This run uses the ASAP7 PDK with modified .lib files. The gates' delay, capacitance and power values were changed, so the results differ from those of the original ASAP7. The other PDK files (.lef, .gds, wire RC) are unchanged.

### src/rtl/video_fb_pkg.sv
// Shared definitions for the framebuffer scan-out stage: output modes,
// raster range helpers and the colour-bar table.
package video_fb_pkg;

  localparam logic [1:0] FB_MODE_FB    = 2'd0;
  localparam logic [1:0] FB_MODE_BARS  = 2'd1;
  localparam logic [1:0] FB_MODE_SOLID = 2'd2;

  function automatic int range_start(input int sync_len, input int bp_len);
    return sync_len + bp_len;
  endfunction

  function automatic int range_end(input int sync_len, input int bp_len, input int visible);
    return sync_len + bp_len + visible;
  endfunction

  // Each channel of a bar is all-ones or zero, so the table stores {r,g,b} flags
  // and the consumer replicates each flag across its channel width.
  function automatic logic [2:0] bar_rgb(input logic [2:0] idx);
    logic [2:0] rgb;
    case (idx)
      3'd0:    rgb = 3'b111;
      3'd1:    rgb = 3'b110;
      3'd2:    rgb = 3'b011;
      3'd3:    rgb = 3'b010;
      3'd4:    rgb = 3'b101;
      3'd5:    rgb = 3'b100;
      3'd6:    rgb = 3'b001;
      default: rgb = 3'b000;
    endcase
    return rgb;
  endfunction

endpackage

### src/rtl/video_pix_fifo.sv
// Show-ahead pixel prefetch FIFO with synchronous flush; dout is the head entry
// combinationally. Pushes while full and pops while empty are ignored.
module video_pix_fifo #(
  parameter int width = 24,
  parameter int depth = 16
) (
  input  logic             pixel_clock,
  input  logic             reset,
  input  logic             flush,
  input  logic             push,
  input  logic [width-1:0] din,
  input  logic             pop,
  output logic [width-1:0] dout,
  output logic             full,
  output logic             empty
);

  localparam int AW = $clog2(depth);

  logic [width-1:0] mem [depth];
  logic [AW-1:0]    wr_ptr;
  logic [AW-1:0]    rd_ptr;
  logic [AW:0]      count;
  logic             wr_en;
  logic             rd_en;

  assign full  = (count == (AW+1)'(depth));
  assign empty = (count == '0);
  assign dout  = mem[rd_ptr];

  assign wr_en = push && !full && !flush;
  assign rd_en = pop && !empty && !flush;

  always_ff @(posedge pixel_clock) begin
    if (wr_en) begin
      mem[wr_ptr] <= din;
    end
  end

  always_ff @(posedge pixel_clock or negedge reset) begin
    if (!reset) begin
      wr_ptr <= '0;
      rd_ptr <= '0;
      count  <= '0;
    end else if (flush) begin
      wr_ptr <= '0;
      rd_ptr <= '0;
      count  <= '0;
    end else begin
      if (wr_en) begin
        wr_ptr <= wr_ptr + 1'b1;
      end
      if (rd_en) begin
        rd_ptr <= rd_ptr + 1'b1;
      end
      case ({wr_en, rd_en})
        2'b10:   count <= count + 1'b1;
        2'b01:   count <= count - 1'b1;
        default: count <= count;
      endcase
    end
  end

endmodule

### src/rtl/video_fb_stream_output.sv
// Framebuffer scan-out: raster timing, prefetch FIFO, mode mux and underflow
// tracking. One cycle from counters to outputs; fbc_ready drops when full or on line 0.
module video_fb_stream_output
  import video_fb_pkg::*;
#(
  parameter int   video_hlength   = 2200,
  parameter int   video_vlength   = 1125,
  parameter logic video_hsync_pol = 1'b1,
  parameter int   video_hsync_len = 44,
  parameter int   video_hbp_len   = 88,
  parameter int   video_h_visible = 1920,
  parameter logic video_vsync_pol = 1'b1,
  parameter int   video_vsync_len = 5,
  parameter int   video_vbp_len   = 4,
  parameter int   video_v_visible = 1080,
  parameter int   pix_w           = 24,
  parameter int   fifo_depth      = 16
) (
  input  logic             pixel_clock,
  input  logic             reset,
  input  logic [1:0]       cfg_mode,
  input  logic [pix_w-1:0] cfg_blank_color,
  input  logic             underflow_clr,
  output logic             fbc_vsync,
  input  logic             fbc_valid,
  input  logic [pix_w-1:0] fbc_data,
  output logic             fbc_ready,
  output logic             video_vsync,
  output logic             video_hsync,
  output logic             video_den,
  output logic             video_line_start,
  output logic [pix_w-1:0] video_data,
  output logic             underflow,
  output logic [15:0]      underflow_cnt
);

  localparam int HW      = $clog2(video_hlength + 1);
  localparam int VW      = $clog2(video_vlength + 1);
  localparam int BW      = $clog2(video_h_visible + 8) + 1;
  localparam int CH_W    = pix_w / 3;
  localparam int H_START = range_start(video_hsync_len, video_hbp_len);
  localparam int H_END   = range_end(video_hsync_len, video_hbp_len, video_h_visible);
  localparam int V_START = range_start(video_vsync_len, video_vbp_len);
  localparam int V_END   = range_end(video_vsync_len, video_vbp_len, video_v_visible);

  logic [HW-1:0]    h_pos;
  logic [VW-1:0]    v_pos;
  logic             hs_int;
  logic             vs_int;
  logic             hv;
  logic             vv;
  logic             den_int;
  logic             ls_int;
  logic [1:0]       mode_q;
  logic [2:0]       bar_idx;
  logic [BW-1:0]    bar_acc;
  logic [BW-1:0]    bar_acc_sum;
  logic [2:0]       bar_flags;
  logic [pix_w-1:0] bar_pix;
  logic [pix_w-1:0] pix_sel;
  logic             fifo_push;
  logic             fifo_pop;
  logic             fifo_flush;
  logic             fifo_full;
  logic             fifo_empty;
  logic [pix_w-1:0] fifo_dout;
  logic             uf_evt;

  always_ff @(posedge pixel_clock or negedge reset) begin
    if (!reset) begin
      h_pos <= '0;
      v_pos <= '0;
    end else if (h_pos == HW'(video_hlength - 1)) begin
      h_pos <= '0;
      v_pos <= (v_pos == VW'(video_vlength - 1)) ? '0 : v_pos + 1'b1;
    end else begin
      h_pos <= h_pos + 1'b1;
    end
  end

  assign hs_int  = (h_pos < HW'(video_hsync_len));
  assign vs_int  = (v_pos < VW'(video_vsync_len));
  assign hv      = (h_pos >= HW'(H_START)) && (h_pos < HW'(H_END));
  assign vv      = (v_pos >= VW'(V_START)) && (v_pos < VW'(V_END));
  assign den_int = hv && vv;
  assign ls_int  = vv && (h_pos == HW'(H_START));

  always_ff @(posedge pixel_clock or negedge reset) begin
    if (!reset) begin
      mode_q <= FB_MODE_FB;
    end else if ((h_pos == '0) && (v_pos == '0)) begin
      mode_q <= cfg_mode;
    end
  end

  // Bar index tracks (x*8)/h_visible incrementally: bar_acc holds (x*8) mod h_visible.
  // A single carry per pixel is enough as long as h_visible is at least 8.
  assign bar_acc_sum = bar_acc + BW'(8);

  always_ff @(posedge pixel_clock or negedge reset) begin
    if (!reset) begin
      bar_idx <= '0;
      bar_acc <= '0;
    end else if (!hv) begin
      bar_idx <= '0;
      bar_acc <= '0;
    end else if (bar_acc_sum >= BW'(video_h_visible)) begin
      bar_idx <= bar_idx + 1'b1;
      bar_acc <= bar_acc_sum - BW'(video_h_visible);
    end else begin
      bar_acc <= bar_acc_sum;
    end
  end

  assign bar_flags = bar_rgb(bar_idx);
  assign bar_pix   = {{CH_W{bar_flags[2]}}, {CH_W{bar_flags[1]}}, {CH_W{bar_flags[0]}}};

  // Line 0 keeps the FIFO flushed so every frame starts from the controller's first pixel.
  assign fifo_flush = (v_pos == '0);
  assign fbc_ready  = !fifo_full && !fifo_flush;
  assign fifo_push  = fbc_valid && fbc_ready;
  assign fifo_pop   = den_int && (mode_q == FB_MODE_FB) && !fifo_empty;
  assign uf_evt     = den_int && (mode_q == FB_MODE_FB) && fifo_empty;

  video_pix_fifo #(
    .width (pix_w),
    .depth (fifo_depth)
  ) u_fifo (
    .pixel_clock (pixel_clock),
    .reset       (reset),
    .flush       (fifo_flush),
    .push        (fifo_push),
    .din         (fbc_data),
    .pop         (fifo_pop),
    .dout        (fifo_dout),
    .full        (fifo_full),
    .empty       (fifo_empty)
  );

  always_comb begin
    pix_sel = '0;
    if (den_int) begin
      case (mode_q)
        FB_MODE_FB:   pix_sel = fifo_empty ? cfg_blank_color : fifo_dout;
        FB_MODE_BARS: pix_sel = bar_pix;
        default:      pix_sel = cfg_blank_color;
      endcase
    end
  end

  always_ff @(posedge pixel_clock or negedge reset) begin
    if (!reset) begin
      video_hsync      <= ~video_hsync_pol;
      video_vsync      <= ~video_vsync_pol;
      video_den        <= 1'b0;
      video_line_start <= 1'b0;
      fbc_vsync        <= 1'b0;
      video_data       <= '0;
    end else begin
      video_hsync      <= hs_int ? video_hsync_pol : ~video_hsync_pol;
      video_vsync      <= vs_int ? video_vsync_pol : ~video_vsync_pol;
      video_den        <= den_int;
      video_line_start <= ls_int;
      fbc_vsync        <= fifo_flush;
      video_data       <= pix_sel;
    end
  end

  // A clear coinciding with an underflow pixel still records that pixel.
  always_ff @(posedge pixel_clock or negedge reset) begin
    if (!reset) begin
      underflow     <= 1'b0;
      underflow_cnt <= '0;
    end else if (uf_evt) begin
      underflow <= 1'b1;
      if (underflow_clr) begin
        underflow_cnt <= 16'd1;
      end else if (underflow_cnt != 16'hFFFF) begin
        underflow_cnt <= underflow_cnt + 16'd1;
      end
    end else if (underflow_clr) begin
      underflow     <= 1'b0;
      underflow_cnt <= '0;
    end
  end

endmodule

### config.mk
export PLATFORM = asap7
export DESIGN_NAME = video_fb_stream_output
export DESIGN_NICKNAME = d
export VERILOG_FILES = /design/src/rtl/video_fb_pkg.sv /design/src/rtl/video_pix_fifo.sv /design/src/rtl/video_fb_stream_output.sv
export SDC_FILE = /design/constraint.sdc
export NUM_CORES = 1
export LEC_CHECK = 0
export BUFFER_PORTS_ARGS = -buffer_cell BUFx2_ASAP7_75t_R
export CORE_UTILIZATION = 45
export CORNER = TC
export DETAILED_ROUTE_END_ITERATION = 8
export GPL_TIMING_DRIVEN = 0
export PLACE_DENSITY = 0.66
export SYNTH_ARGS = -nofsm -noshare
export SYNTH_HDL_FRONTEND = slang
export SYNTH_SLANG_ARGS = --single-unit
export TC_NLDM_LIB_FILES = /design/modified/asap7sc7p5t_AO_RVT_TT_nldm_211120.lib /design/modified/asap7sc7p5t_INVBUF_RVT_TT_nldm_220122.lib /design/modified/asap7sc7p5t_OA_RVT_TT_nldm_211120.lib /design/modified/asap7sc7p5t_SIMPLE_RVT_TT_nldm_211120.lib /design/modified/asap7sc7p5t_SEQ_RVT_TT_nldm_220123.lib
### constraint.sdc
# times in ps, capacitances in fF
create_clock -name pixel_clock -period 570 [get_ports pixel_clock]
set_input_delay 85.5 -clock pixel_clock [delete_from_list [all_inputs] [get_ports pixel_clock]]
set_output_delay 85.5 -clock pixel_clock [all_outputs]
set_load 2 [all_outputs]
### asap7_excerpts/config.mk
# Some lines of asap7/config.mk
# The design's config.mk overrides what is set with ?=.
export DONT_USE_CELLS          = *x1p*_ASAP7* *xp*_ASAP7*
export DONT_USE_CELLS          += SDF* ICG*
export IO_PLACER_H             ?= M4
export IO_PLACER_V             ?= M5
export PLACE_DENSITY ?= 0.60
export MIN_ROUTING_LAYER       ?= M2
export MIN_CLK_ROUTING_LAYER   ?= M4
export MAX_ROUTING_LAYER       ?= M7
### asap7_excerpts/tech.lef
# Some lines of asap7/lef/asap7_tech_1x_201209.lef
LAYER M2
  TYPE ROUTING ;
  DIRECTION HORIZONTAL ;
  WIDTH 0.018 ;
  PITCH 0.045 0.036 ;
END M2
LAYER M3
  TYPE ROUTING ;
  DIRECTION VERTICAL ;
  PITCH 0.036 ;
  WIDTH 0.018 ;
END M3
LAYER M4
  TYPE ROUTING ;
  DIRECTION HORIZONTAL ;
  PITCH 0.048 ;
  WIDTH 0.024 ;
END M4
LAYER M5
  TYPE ROUTING ;
  DIRECTION VERTICAL ;
  PITCH 0.048 ;
  WIDTH 0.024 ;
END M5
LAYER M6
  TYPE ROUTING ;
  DIRECTION HORIZONTAL ;
  PITCH 0.064 ;
  WIDTH 0.032 ;
END M6
LAYER M7
  TYPE ROUTING ;
  DIRECTION VERTICAL ;
  PITCH 0.064 ;
  WIDTH 0.032 ;
  TYPE ROUTING ;
  DIRECTION VERTICAL ;
END M7
# Some lines of asap7/lef/asap7sc7p5t_28_R_1x_220121a.lef
SITE asap7sc7p5t
  CLASS CORE ;
  SIZE 0.054 BY 0.270 ;
END asap7sc7p5t
### asap7_excerpts/setRC.tcl
# Some lines of asap7/setRC.tcl
# Resistance in kohm and capacitance in fF, per um of wire. Final timing uses extracted values instead.
set_layer_rc -layer M2 -resistance 4.62311E-02 -capacitance 1.84542E-01
set_layer_rc -layer M3 -resistance 3.63251E-02 -capacitance 1.53955E-01
set_layer_rc -layer M4 -resistance 2.03083E-02 -capacitance 1.89434E-01
set_layer_rc -layer M5 -resistance 1.93005E-02 -capacitance 1.71593E-01
set_layer_rc -layer M6 -resistance 1.18619E-02 -capacitance 1.76146E-01
set_layer_rc -layer M7 -resistance 1.25311E-02 -capacitance 1.47030E-01
set_wire_rc -signal -resistance 3.23151E-02 -capacitance 1.73323E-01
set_wire_rc -clock -resistance 5.13971E-02 -capacitance 1.44549E-01
### asap7_excerpts/modified/cells.lib
/* Modified .lib (not the original ASAP7 values) */
/* An excerpt, not the whole library; the values are the modified ones that the flow read. Cells:
   for some kinds of gate, the type with the most instances after synthesis of the first run. Some
   cells of the worst setup path after synthesis of the first run are included. Some of that path's
   arcs have their delay table, with only the index points near the path's slews and loads. Of an
   arc's conditions, only those that set its delay on the path are kept. The other tables are
   samples, cut to their first index points. Units and nominal conditions, the same in each file,
   are given once. Other cells, attributes and tables are omitted. */
/* /design/modified/asap7sc7p5t_AO_RVT_TT_nldm_211120.lib (modified) */
library (asap7sc7p5t_AO_RVT_TT_nldm_211120) {
  delay_model : table_lookup;
  capacitive_load_unit (1,ff);
  leakage_power_unit : "1pW";
  time_unit : "1ps";
  voltage_unit : "1V";
  nom_voltage : 0.7;
  lu_table_template (delay_template_7x7_x1) {
    variable_1 : input_net_transition;
    variable_2 : total_output_net_capacitance;
  }
  power_lut_template (power_template_7x7_x1) {
    variable_1 : input_transition_time;
    variable_2 : total_output_net_capacitance;
  }
  cell (AO21x1_ASAP7_75t_R) {
    area : 0.08748;
    leakage_power () {
      value : 167.44;
    }
    pin (Y) {
      direction : output;
      function : "(A1 * A2) + (B)";
      max_capacitance : 46.08;
      timing () {
        related_pin : "B";
        timing_sense : positive_unate;
        timing_type : combinational;
        when : "(!A1 * A2)";
        cell_rise (delay_template_7x7_x1) {
          index_1 ("10, 20");
          index_2 ("1.44, 2.88, 5.76");
          values ( \
            "15.0703, 19.8107, 29.0846", \
            "17.4823, 22.2323, 31.5264" \
          );
        }
      }
      internal_power () {
        related_pin : "B";
        when : "(!A1 * !A2)";
        rise_power (power_template_7x7_x1) {
          index_1 ("5, 10");
          index_2 ("0.72, 1.44, 2.88");
          values ( \
            "0.147565, 0.153484, 0.15833", \
            "0.141492, 0.147076, 0.1521" \
          );
        }
      }
    }
    pin (A1) {
      direction : input;
      capacitance : 0.533784;
    }
    pin (A2) {
      direction : input;
      capacitance : 0.547219;
    }
    pin (B) {
      direction : input;
      capacitance : 0.547908;
    }
  }
}
/* /design/modified/asap7sc7p5t_INVBUF_RVT_TT_nldm_220122.lib (modified) */
library (asap7sc7p5t_INVBUF_RVT_TT_nldm_211120) {
  lu_table_template (delay_template_7x7_x1) {
    variable_1 : input_net_transition;
    variable_2 : total_output_net_capacitance;
  }
  cell (BUFx2_ASAP7_75t_R) {
    area : 0.0729;
    leakage_power () {
      value : 223.739;
    }
    pin (Y) {
      direction : output;
      function : "A";
      max_capacitance : 92.16;
      timing () {
        related_pin : "A";
        timing_sense : positive_unate;
        timing_type : combinational;
        cell_rise (delay_template_7x7_x1) {
          index_1 ("5, 10");
          index_2 ("1.44, 2.88, 5.76");
          values ( \
            "13.7113, 16.3958, 21.2332", \
            "15.1506, 17.7786, 22.7047" \
          );
        }
      }
    }
    pin (A) {
      direction : input;
      capacitance : 0.544965;
    }
  }
  cell (INVx1_ASAP7_75t_R) {
    area : 0.04374;
    leakage_power () {
      value : 43.485;
    }
    pin (Y) {
      direction : output;
      function : "!A";
      max_capacitance : 46.08;
      timing () {
        related_pin : "A";
        timing_sense : negative_unate;
        timing_type : combinational;
        cell_rise (delay_template_7x7_x1) {
          index_1 ("5, 10");
          index_2 ("0.72, 1.44, 2.88");
          values ( \
            "3.93708, 5.60951, 8.87803", \
            "4.95864, 6.62106, 9.86835" \
          );
        }
      }
    }
    pin (A) {
      direction : input;
      capacitance : 0.43395;
    }
  }
}
/* /design/modified/asap7sc7p5t_OA_RVT_TT_nldm_211120.lib (modified) */
library (asap7sc7p5t_OA_RVT_TT_nldm_211120) {
  lu_table_template (delay_template_7x7_x1) {
    variable_1 : input_net_transition;
    variable_2 : total_output_net_capacitance;
  }
  cell (OA211x2_ASAP7_75t_R) {
    area : 0.11664;
    leakage_power () {
      value : 229.747;
    }
    pin (Y) {
      direction : output;
      function : "(A1 * B * C) + (A2 * B * C)";
      max_capacitance : 92.16;
      timing () {
        related_pin : "A1";
        timing_sense : positive_unate;
        timing_type : combinational;
        cell_rise (delay_template_7x7_x1) {
          index_1 ("5, 10");
          index_2 ("1.44, 2.88");
          values ( \
            "14.5876, 16.9091", \
            "15.3689, 17.6933" \
          );
        }
      }
    }
    pin (A1) {
      direction : input;
      capacitance : 0.512497;
    }
    pin (A2) {
      direction : input;
      capacitance : 0.542753;
    }
    pin (B) {
      direction : input;
      capacitance : 0.413503;
    }
    pin (C) {
      direction : input;
      capacitance : 0.424677;
    }
  }
}
/* /design/modified/asap7sc7p5t_SIMPLE_RVT_TT_nldm_211120.lib (modified) */
library (asap7sc7p5t_SIMPLE_RVT_TT_nldm_211120) {
  lu_table_template (delay_template_7x7_x1) {
    variable_1 : input_net_transition;
    variable_2 : total_output_net_capacitance;
  }
  power_lut_template (power_template_7x7_x1) {
    variable_1 : input_transition_time;
    variable_2 : total_output_net_capacitance;
  }
  cell (AND3x1_ASAP7_75t_R) {
    area : 0.08748;
    leakage_power () {
      value : 96.7296;
    }
    pin (Y) {
      direction : output;
      function : "(A * B * C)";
      max_capacitance : 46.08;
      timing () {
        related_pin : "A";
        timing_sense : positive_unate;
        timing_type : combinational;
        cell_rise (delay_template_7x7_x1) {
          index_1 ("10, 20, 40");
          index_2 ("2.88, 5.76");
          values ( \
            "27.4069, 37.1165", \
            "29.7184, 39.4081", \
            "33.8729, 43.5798" \
          );
        }
      }
    }
    pin (A) {
      direction : input;
      capacitance : 0.607448;
    }
    pin (B) {
      direction : input;
      capacitance : 0.569605;
    }
    pin (C) {
      direction : input;
      capacitance : 0.568859;
    }
  }
  cell (FAx1_ASAP7_75t_R) {
    area : 0.20412;
    leakage_power () {
      value : 375.575;
    }
    pin (CON) {
      direction : output;
      function : "(!A * !B) + (!A * !CI) + (!B * !CI)";
      max_capacitance : 46.08;
      timing () {
        related_pin : "CI";
        timing_sense : negative_unate;
        timing_type : combinational;
        when : "(A * !B)";
        cell_fall (delay_template_7x7_x1) {
          index_1 ("20, 40");
          index_2 ("1.44, 2.88");
          values ( \
            "16.4714, 22.5", \
            "21.072, 27.0963" \
          );
        }
      }
    }
    pin (SN) {
      direction : output;
      function : "(A * B * !CI) + (A * !B * CI) + (!A * B * CI) + (!A * !B * !CI)";
      max_capacitance : 46.08;
    }
    pin (A) {
      direction : input;
      capacitance : 1.62599;
    }
    pin (B) {
      direction : input;
      capacitance : 1.77707;
    }
    pin (CI) {
      direction : input;
      capacitance : 1.33007;
    }
  }
  cell (NAND2x1_ASAP7_75t_R) {
    area : 0.08748;
    leakage_power () {
      value : 126.817;
    }
    pin (Y) {
      direction : output;
      function : "(!A) + (!B)";
      max_capacitance : 46.08;
      timing () {
        related_pin : "A";
        timing_sense : negative_unate;
        timing_type : combinational;
        cell_fall (delay_template_7x7_x1) {
          index_1 ("10, 20, 40, 80");
          index_2 ("0.72, 1.44, 2.88, 5.76");
          values ( \
            "7.5786, 9.40892, 12.9929, 20.0843", \
            "9.14756, 11.3012, 15.1254, 22.2438", \
            "11.3713, 14.0258, 18.4961, 26.3826", \
            "14.0053, 17.6411, 23.3621, 32.8342" \
          );
        }
      }
    }
    pin (A) {
      direction : input;
      capacitance : 0.960478;
    }
    pin (B) {
      direction : input;
      capacitance : 0.960621;
    }
  }
  cell (NOR2x1_ASAP7_75t_R) {
    area : 0.08748;
    leakage_power () {
      value : 104.22;
    }
    pin (Y) {
      direction : output;
      function : "(!A * !B)";
      max_capacitance : 46.08;
      timing () {
        related_pin : "A";
        timing_sense : negative_unate;
        timing_type : combinational;
        cell_rise (delay_template_7x7_x1) {
          index_1 ("5, 10, 20");
          index_2 ("0.72, 1.44, 2.88");
          values ( \
            "5.88756, 7.66735, 11.1736", \
            "6.84139, 8.63524, 12.1597", \
            "8.3558, 10.3519, 13.8953" \
          );
        }
      }
      internal_power () {
        related_pin : "B";
        rise_power (power_template_7x7_x1) {
          index_1 ("5, 10, 20");
          index_2 ("0.72, 1.44, 2.88");
          values ( \
            "0.193869, 0.197668, 0.200399", \
            "0.187722, 0.193569, 0.195191", \
            "0.183502, 0.186617, 0.190079" \
          );
        }
      }
    }
    pin (A) {
      direction : input;
      capacitance : 1.01137;
    }
    pin (B) {
      direction : input;
      capacitance : 1.02735;
    }
  }
  cell (OR3x1_ASAP7_75t_R) {
    area : 0.08748;
    leakage_power () {
      value : 162.998;
    }
    pin (Y) {
      direction : output;
      function : "(A) + (B) + (C)";
      max_capacitance : 46.08;
      timing () {
        related_pin : "C";
        timing_sense : positive_unate;
        timing_type : combinational;
        cell_fall (delay_template_7x7_x1) {
          index_1 ("10, 20");
          index_2 ("0.72, 1.44");
          values ( \
            "21.5148, 24.1764", \
            "23.0602, 25.7182" \
          );
        }
      }
    }
    pin (A) {
      direction : input;
      capacitance : 0.455462;
    }
    pin (B) {
      direction : input;
      capacitance : 0.425858;
    }
    pin (C) {
      direction : input;
      capacitance : 0.426078;
    }
  }
  cell (TIEHIx1_ASAP7_75t_R) {
    area : 0.04374;
    leakage_power () {
      value : 1.32402;
    }
    pin (H) {
      direction : output;
      function : "1";
    }
  }
  cell (XOR2x2_ASAP7_75t_R) {
    area : 0.16038;
    leakage_power () {
      value : 318.262;
    }
    pin (Y) {
      direction : output;
      function : "(A * !B) + (!A * B)";
      max_capacitance : 92.16;
      timing () {
        related_pin : "A";
        timing_sense : positive_unate;
        timing_type : combinational;
        when : "!B";
        cell_rise (delay_template_7x7_x1) {
          index_1 ("5, 10");
          index_2 ("1.44, 2.88, 5.76");
          values ( \
            "15.0063, 17.5513, 21.913", \
            "15.7921, 18.3354, 22.697" \
          );
        }
      }
    }
    pin (A) {
      direction : input;
      capacitance : 0.90242;
    }
    pin (B) {
      direction : input;
      capacitance : 0.95259;
    }
  }
}
/* /design/modified/asap7sc7p5t_SEQ_RVT_TT_nldm_220123.lib (modified) */
library (asap7sc7p5t_SEQ_RVT_TT_nldm_220123) {
  lu_table_template (delay_template_7x7) {
    variable_1 : input_net_transition;
    variable_2 : total_output_net_capacitance;
  }
  power_lut_template (passive_power_template_7x1) {
    variable_1 : input_transition_time;
  }
  cell (DFFASRHQNx1_ASAP7_75t_R) {
    area : 0.37908;
    pin (QN) {
      direction : output;
      function : "IQN";
      max_capacitance : 46.08;
      timing () {
        related_pin : "CLK";
        timing_sense : non_unate;
        timing_type : rising_edge;
        cell_rise (delay_template_7x7) {
          index_1 ("5, 10, 20");
          index_2 ("2.88, 5.76, 11.52");
          values ( \
            "42.251, 51.4207, 67.2015", \
            "43.3748, 52.545, 68.3261", \
            "45.561, 54.7281, 70.5224" \
          );
        }
      }
    }
    pin (CLK) {
      direction : input;
      capacitance : 0.384206;
    }
    pin (D) {
      direction : input;
      capacitance : 0.466194;
    }
    pin (RESETN) {
      direction : input;
      capacitance : 0.614026;
    }
    pin (SETN) {
      direction : input;
      capacitance : 0.895944;
    }
    ff (IQN,IQNN) {
      clear : "!SETN";
      clocked_on : "CLK";
      next_state : "!D";
      preset : "!RESETN";
    }
  }
  cell (DFFHQNx1_ASAP7_75t_R) {
    area : 0.2916;
    leakage_power () {
      value : 248.116;
    }
    pin (QN) {
      direction : output;
      function : "IQN";
      max_capacitance : 46.08;
    }
    pin (CLK) {
      direction : input;
      capacitance : 0.394031;
      internal_power () {
        when : "(!D * !QN)";
        fall_power (passive_power_template_7x1) {
          index_1 ("5, 10, 20");
          values ( \
            "0.56236, 0.558997, 0.553216" \
          );
        }
      }
    }
    pin (D) {
      direction : input;
      capacitance : 0.463822;
    }
    ff (IQN,IQNN) {
      clocked_on : "CLK";
      next_state : "!D";
    }
  }
}
Results with the modified .lib:
* The excerpt's cells in the synthesized netlist of the first run
Cells by type:
- AO21x1 | count 402, total area 35.167 sq um
- DFFHQNx1 | count 384, total area 111.974 sq um
- NOR2x1 | count 375, total area 32.805 sq um
- INVx1 | count 263, total area 11.504 sq um
- NAND2x1 | count 232, total area 20.295 sq um
- OA211x2 | count 195, total area 22.745 sq um
- BUFx2 | count 170, total area 12.393 sq um
- OR3x1 | count 137, total area 11.985 sq um
- DFFASRHQNx1 | count 96, total area 36.392 sq um
- AND3x1 | count 66, total area 5.774 sq um
- XOR2x2 | count 13, total area 2.085 sq um
- FAx1 | count 2, total area 0.408 sq um
- TIEHIx1 | count 1, total area 0.044 sq um
- types not in the excerpt (26) | count 269, total area 29.612 sq um
- total | count 2605, total area 333.182 sq um

* Slew, load and delay along the worst setup path after synthesis of the first run
Ideal clock, no wire load.
Launch: path type reg-to-reg, launch clock arrival 0.0 ps
Arc by arc:
- DFFASRHQNx1 | timing arc CLK->QN, edges rise->rise, slew at the input 0.0 ps, fanout 7, load 4.63 fF, cell delay 46.7 ps, output arrival 46.7 ps
- AND5x1 | timing arc B->Y, edges rise->rise, slew at the input 35.0 ps, fanout 3, load 2.15 fF, cell delay 40.3 ps, output arrival 87.0 ps
- AND4x1 | timing arc D->Y, edges rise->rise, slew at the input 23.8 ps, fanout 2, load 1.63 fF, cell delay 30.9 ps, output arrival 117.9 ps
- AO21x1 | timing arc B->Y, edges rise->rise, slew at the input 18.5 ps, fanout 6, load 4.47 fF, cell delay 27.0 ps, output arrival 144.9 ps
- AND3x1 | timing arc A->Y, edges rise->rise, slew at the input 34.8 ps, fanout 6, load 4.81 fF, cell delay 39.3 ps, output arrival 184.2 ps
- NAND2x1 | timing arc A->Y, edges rise->fall, slew at the input 38.8 ps, fanout 2, load 1.76 fF, cell delay 14.9 ps, output arrival 199.0 ps
- FAx1 | timing arc CI->CON, edges fall->rise, slew at the input 15.6 ps, fanout 2, load 1.76 fF, cell delay 21.4 ps, output arrival 220.5 ps
- FAx1 | timing arc CI->CON, edges rise->fall, slew at the input 36.7 ps, fanout 2, load 1.93 fF, cell delay 22.4 ps, output arrival 242.8 ps
- AND3x1 | timing arc A->Y, edges fall->fall, slew at the input 28.9 ps, fanout 2, load 1.43 fF, cell delay 19.4 ps, output arrival 262.2 ps
- OR3x1 | timing arc C->Y, edges fall->fall, slew at the input 10.8 ps, fanout 1, load 1.07 fF, cell delay 22.9 ps, output arrival 285.2 ps
- AOI21x1 | timing arc A1->Y, edges fall->rise, slew at the input 10.8 ps, fanout 1, load 0.47 fF, cell delay 8.2 ps, output arrival 293.3 ps
At the end point: arrival time 293.3 ps, data required time 557.7 ps, slack 264.4 ps

Results with the modified .lib:
==> results by group, run 1 <==
Run status
  • Status: finished clean

Power
  • Power density over cell area: 4900 mW/mm^2
  • Reg power frac: about 51%
  • VDD IR max: 2930 uV
  • Power share of the clock group: between 40% and 50%
  • Total net switching power: ~0.37 mW
  • Sw frac: 20.9%
  • Int Pwr: 1.41 mW
  • Gate power share: ~4.6%
  • PnR Total Power: approximately 1.8 mW
  • P_leak: 450 nW

Worst setup path
  • FF-to-FF setup slack: 231 ps
  • Crit. End Element: flip-flop
  • R2R cell count: 10
  • Reg2reg end: u_fifo.count[3]
  • Max incr delay on CP: approximately 52 ps
  • CP max-delay cell: DFFASRHQNx1
  • WP buf/inv: 0
  • Crit path cell chain: AND5x1 > AND4x1 > AO21x1 > AND3x1 > NAND2x1 > FAx1 > FAx1 > AND3x1 > OR3x1 > AOI21x1
  • Critical path required time: around 630 ps
  • CP max FO: 7
  • Crit Reg-Reg Startpoint: h_pos[4]
  • Startpoint Class: flip-flop
  • Worst Path Arrival: between 400 and 500 ps
  • Crit Path Category: flip-flop to flip-flop
  • Critical path's top delay family: simple AND/OR/NAND/NOR gates

Floorplan
  • Placement Rows: 100
  • Die H: just under 30 um
  • Initial Utilization: 45.4%
  • Total Die Area: 853 um^2
  • I/O pin count: between 100 and 150
  • Core Region: about 730 um^2
  • Die Span X: slightly below 30 um

Min path
  • Min-Delay Path Class: primary input to asynchronous set/reset pin

Placement
  • Placed cell count: 3051
  • IO Port Bufs: 100
  • GPL Wtd Cong: 0.661
  • Post-DP HPWL: around 6.8 mm

Synth
  • Post-synth top flop: DFFHQNx1
  • Top post-synthesis cells by area: DFFHQNx1 34%, DFFASRHQNx1 11%, AO21x1 11%
  • Distinct cells, synth: 39
  • Synthesis-stage register bit count: 480
  • Sequential share of the synthesized area: between 40 and 50%
  • Syn_area_per_cell: approximately 0.13 um^2
  • Async SR Flop Fraction: approximately a fifth
  • Post-Syn Area: roughly 330 um^2
  • Post-Synthesis Cells: 2605
  • Yosys warns: 1
  • Share of the synthesized area in the top cell type: 33.6%
  • Area leader, netlist: DFFHQNx1

Timing
  • Fmax: approximately 3000 MHz
  • Slew margin rel.: between 70 and 80%
  • Worst Tran Pin Value: ~75 ps
  • Slew Limit Fails: 0
  • Minimum clock period: 339 ps
  • Final Hold Vio Count: 0
  • Final setup viols: 0
  • RSZ-0062 raised after global routing: no
  • Final period utilization: about three fifths
  • Clock skew: about 10 ps
  • Setup TNS Final: 0 ps

Route
  • Via-to-Cell Ratio: 7.75
  • Post-route antenna net violation count: 0
  • Routed wire length per instance: 2.78 um
  • Routed wire length: between 8 and 9 mm
  • Starting DRT DRC Count: 620
  • DR WL M4: 996 um
  • M2 Wirelength: between 3 and 4 mm
  • Vias: 24000
  • DR DRC count: 0
  • DRT Pass-1 Iters: 5
  • M3 Wirelength: 4.16 mm

Final layout
  • ANT cells: 0
  • Area growth syn-to-layout: 9.09%
  • Proportion of layout cells with a drive suffix above 1: 24.3%
  • Final Core Density: roughly half
  • Final nets: approximately 2900
  • Most frequent cells in the layout: 402 x AO21x1, 384 x DFFHQNx1, 375 x NOR2x1
  • Layout Cells excl Fill: 3100
  • Commonest non-fill, non-tap cell in the layout: AO21x1

Clock tree
  • CTS Hold Buffers Added: 0
  • Post-CTS Setup Inserts: 0
  • Clock Sink Count: 480
  • # resized after CTS: 0
  • CTS clk-pin slew, worst paths: 12 ps
  • Clock root cell: BUFx8
  • TritonCTS clock tree: built
  • Clk Latency, worst-skew pair: 80 ps
  • CTS buffer count: 26
  • H-tree depth: 1
  • Clock Path Buffers: 3

GRT
  • Largest net degree at the start of global routing: 97
  • GRT Total Usage: around an eighth
  • Congestion Overflow GR: 0
  • Vias in the first global route: roughly 21000
  • First-pass GRT wire length: between 10 and 15 mm

Run
  • Maximum capacitance violations: 0
==> flip-flops by register name (all words and copies together), names as in the netlist, 2 cells and up <==
signal         flops
u_fifo.rd_ptr      4
video_data        24
bar_acc            9
h_pos             12
u_fifo.wr_ptr      4
underflow_cnt     16
u_fifo.count       5
u_fifo.mem       384
bar_idx            3
mode_q             2
v_pos             11
==> Yosys cell counts (all sizes together) (6+ instances only) <==
master,instances
AND5,8
AO221,8
OA211,195
OR4,12
AND4,30
NOR2,375
OAI21,27
DFFASRHQN,96
XNOR2,10
OA33,6
BUF,208
OR2,23
XOR2,13
AO21,402
OR3,137
NAND2,233
DFFHQN,384
AND2,24
OA21,61
INV,264
OR5,7
AND3,68
==> power groups by stage <==
stage | Combinational, mW | Clock [mW] | Sequential [mW]
2_1_floorplan | 0.0565 | 0 | 0.936
3_3_place_gp | 0.0793 | 0 | 0.938
4_1_cts | 0.0802 | 0.785 | 0.916
5_1_grt | 0.0866 | 0.812 | 0.914
6_report | 0.0822 | 0.782 | 0.915
3_5_place_dp | 0.0798 | 0 | 0.938
==> cells by family (layout without fill, tap and decap cells) <==
| kind of cell | count (synthesis) | after routing | synth area share (%) |
|---|---|---|---|
| other cells | 1 | 96 | 0.0131 |
| fa+ha+maj | 2 | 2 | 0.123 |
| compound gates | 707 | 707 | 21.2 |
| xor+xnor | 23 | 23 | 1.11 |
| simple gates | 920 | 920 | 24.6 |
| buf+inv | 472 | 621 | 8.45 |
| flops | 480 | 480 | 44.5 |
==> cell type report <==
| cell class | count | area (um^2) |
|---|---|---|
| Buffer | 208 | 16.6 |
| Clock buffer | 32 | 9.27 |
| Clock inverter | 15 | 1.60 |
| Fill cell | 3721 | 370 |
| Inverter | 264 | 11.6 |
| Multi-Input combinational cell | 1652 | 157 |
| Sequential cell | 480 | 148 |
| Tap cell | 251 | 7.32 |
| Tie cell | 96 | 4.20 |
| Timing Repair Buffer | 102 | 7.93 |
==> how the worst max path moves through the flow <==
stage          startpoint               to  depth (start not counted)
2_1_floorplan    h_pos[4]  u_fifo.count[3]                         10
3_3_place_gp     h_pos[4]  u_fifo.count[3]                         10
3_5_place_dp     h_pos[4]  u_fifo.count[3]                         10
4_1_cts          h_pos[4]  u_fifo.count[3]                         10
5_1_grt          h_pos[4]  u_fifo.count[3]                         10
6_report         h_pos[4]  u_fifo.count[3]                         10
==> layer usage <==
metal  vias to the layer above  part of all wire [%]  global-route usage [%]
M6                           2                 0.012                       0
M7                           -                 0.081                       0
M3                        1604                    48                    24.2
M2                       13300                    37                    28.2
M1                        8985                     -                       -
M4                         132                    12                    2.40
M5                           4                   2.9                    2.42
==> per-stage QoR <==
step           hold slack, ps  instance area, um^2  setup WS, ps
6_report                 18.2                  363           231
3_3_place_gp             38.3                  352           243
5_1_grt                  15.5                  363           220
4_1_cts                  15.9                  363           233
3_5_place_dp             38.1                  352           242
2_1_floorplan            37.0                  337           264
(Power assumes the default switching activity.)
==> run 2: changes to the inputs <==
--- a/config.mk
+++ b/config.mk
@@ -10,7 +10,7 @@
 export CORNER = TC
 export DETAILED_ROUTE_END_ITERATION = 8
 export GPL_TIMING_DRIVEN = 0
-export PLACE_DENSITY = 0.66
+export PLACE_DENSITY = 0.69
 export SYNTH_ARGS = -nofsm -noshare
 export SYNTH_HDL_FRONTEND = slang
 export SYNTH_SLANG_ARGS = --single-unit
==> constraint.sdc (replaced) <==
# times in ps, capacitances in fF
create_clock -name pixel_clock -period 280 [get_ports pixel_clock]
set_input_delay 42 -clock pixel_clock [delete_from_list [all_inputs] [get_ports pixel_clock]]
set_output_delay 42 -clock pixel_clock [all_outputs]
set_load 2 [all_outputs]
Results with the modified .lib:
==> run 2 against run 1 <==
Effect of this change: sequential cell count is the same; combinational power grew 120%; non-clock buffer count grew 88; register-to-register slack lost 230 ps; die area is the same; sequential power grew 100%; highest routed layer is now M6.
==> results by group, run 2 (synthesized netlist as in run 1, its figures left out) <==
Run status
  • Status: finished clean

Clock tree
  • H-tree depth: 1
  • Clock root cell: BUFx8
  • Clk Latency, worst-skew pair: 78 ps
  • CTS clk-pin slew, worst paths: roughly 13 ps
  • Clock Path Buffers: 3
  • CTS buffer count: 25
  • Clock Sink Count: 480
  • TritonCTS clock tree: built

Floorplan
  • Die H: between 20 and 30 um
  • I/O pin count: a little over 100
  • Total Die Area: approximately 850 um^2
  • Initial Utilization: between 40% and 50%
  • Core Region: 733 um^2
  • Die Span X: roughly 30 um
  • Placement Rows: 100

Final layout
  • Commonest non-fill, non-tap cell in the layout: AO21x1
  • Final nets: roughly 3000
  • Top reg by flops: u_fifo.mem
  • Post-route cell area: 371 um^2
  • FF/Latch Area: 148 um^2
  • Most frequent cells in the layout: 400 x AO21x1, 384 x DFFHQNx1, 375 x NOR2x1
  • Proportion of layout cells with a drive suffix above 1: a little over a quarter
  • Max reg flops: 384
  • ANT cells: 0
  • Area of the multi-input gates: ~160 um^2
  • Area growth syn-to-layout: 11.5%
  • Top Registers: u_fifo.mem x384, video_data x24, underflow_cnt x16
  • Filler Cell Count: between 3000 and 4000

Route
  • Post-route antenna net violation count: 0
  • DRT Pass-1 Iters: 6
  • DR DRC count: 0
  • Via-to-Cell Ratio: approximately 7.8
  • Routed wire length per instance: about 2.7 um
  • Routed wire length: between 8 and 9 mm
  • Vias: 24800
  • Starting DRT DRC Count: approximately 640

Worst setup path
  • Critical path's top delay family: simple AND/OR/NAND/NOR gates
  • Critical path endpoint: u_fifo.mem[12][10]
  • CP max-delay cell: DFFASRHQNx1
  • Max incr delay on CP: between 50 and 60 ps
  • Worst Setup SP: v_pos[6]
  • Startpoint Class: flip-flop
  • R2R cell count: 10
  • WP buf/inv: 4
  • FF-to-FF setup slack: between 2 and 2.5 ps
  • Worst Path Arrival: ~340 ps
  • Crit Reg-Reg Startpoint: v_pos[6]
  • Logic depth of the worst setup path including buffers: 10
  • Reg2reg end: u_fifo.mem[12][10]
  • Critical path required time: ~340 ps
  • CP max FO: 10
  • Crit. End Element: flip-flop
  • Crit path cell chain: AND4x1 > AND3x2 > NAND2x2 > INVx4 > NOR2x1 > BUFx4f > AND4x1 > BUFx4f > BUFx3 > AO21x1
  • Crit Path Category: flip-flop to flip-flop

Timing
  • RSZ-0062 raised after global routing: yes
  • Final Worst Setup Slack: 2.32 ps
  • Final period utilization: between 90 and 100%
  • Slew margin rel.: roughly three quarters
  • Slew Limit Fails: 0
  • Worst Tran Pin Value: about 78 ps
  • Fmax: 3600 MHz
  • Clock skew: approximately 10 ps
  • Final Hold Vio Count: 0
  • Min Hold Slack: about 2.8 ps
  • Final setup viols: 0
  • Minimum clock period: 278 ps

Power
  • PnR Total Power: approximately 3.6 mW
  • Power density over cell area: between 9000 and 10000 mW/mm^2
  • VDD IR max: 8470 uV
  • P_leak: about 470 nW

Placement
  • GPL Wtd Cong: ~0.66
  • Post-DP HPWL: around 6.7 mm
  • Cell Area, Placed: about 350 um^2
  • IO Port Bufs: 100
  • Pre-CTS setup slack: -19.2 ps

GRT
  • First-pass GRT wire length: ~13 mm
  • Congestion Overflow GR: 0
  • Vias in the first global route: 21500
  • GRT Total Usage: roughly an eighth
  • Largest net degree at the start of global routing: 97

Run
  • Maximum capacitance violations: 0

Min path
  • Hold Path Depth: 3
  • Min-Delay Path Class: primary input to flip-flop
[run 2: changes by cell type in the layout (fill, tap and decap cells not counted), sizes merged]
cell,change
BUF,+87
INV,-2
CKINVDC,+1
[run 2: worst min-delay path by stage]
| stage | startpoint | to |
|---|---|---|
| after floorplan | reset | bar_acc[10] |
| after global placement | u_fifo.mem[0][23] | u_fifo.mem[0][23] |
| after detailed placement | u_fifo.mem[0][23] | u_fifo.mem[0][23] |
| after CTS | fbc_data[19] | u_fifo.mem[2][19] |
| after global routing | cfg_blank_color[12] | video_data[12] |
| final | cfg_blank_color[12] | video_data[12] |
[run 2: power by group]
part           total (mW)  switching (mW)  internal [mW]
Combinational       0.184          0.0857         0.0978
Sequential           1.86          0.0228           1.84
Clock                1.51           0.647          0.866
[run 2: through the flow]
stage	util (%)	setup TNS, ps	cells
after global placement	48.0	-300	3051
final	50.7	0	3186
after floorplan	-	-1.57	2700
after CTS	50.2	0	3163
after detailed placement	48.0	-408	3051
after global routing	50.7	-4.00	3186
[run 2: per-layer routing]
metal  vias to the layer above  track usage, %  wire [um]
M1                        9158               -          -
M2                       13800            28.2       3160
M3                        1711            24.4       4250
M4                         142            2.86       1090
M5                           4            1.67        194
M6                           0               0          2
M7                           -               0          0
[run 2: area by class of cell]
class | instances | share of cell area, %
flip-flops and latches | 480 | 39.9
clock inverters | 14 | 0.514
tie cells | 96 | 1.13
plain buffers | 207 | 4.69
inverters | 264 | 3.12
repair buffers | 191 | 4.02
well taps | 251 | 1.97
multi-input cells | 1652 | 42.3
clock buffers | 31 | 2.29
[run 2: timing repair]
action                                 CTS  global route
gates resized for setup                 21            28
setup endpoints to repair              197           215
endpoints found under the hold margin  172            13
pin swaps                                5            10
gates cloned                             0             0
setup buffers                           14            18
hold buffers                            54             3
[run 2: worst reg2reg max path, stage delays in order (launching register included)]
cell and delay [ps]:
DFFASRHQNx1 50, AND4x1 22, AND3x2 17, NAND2x2 13, INVx4 8, NOR2x1 17
BUFx4f 22, AND4x1 37, BUFx4f 28, BUFx3 28, AO21x1 22
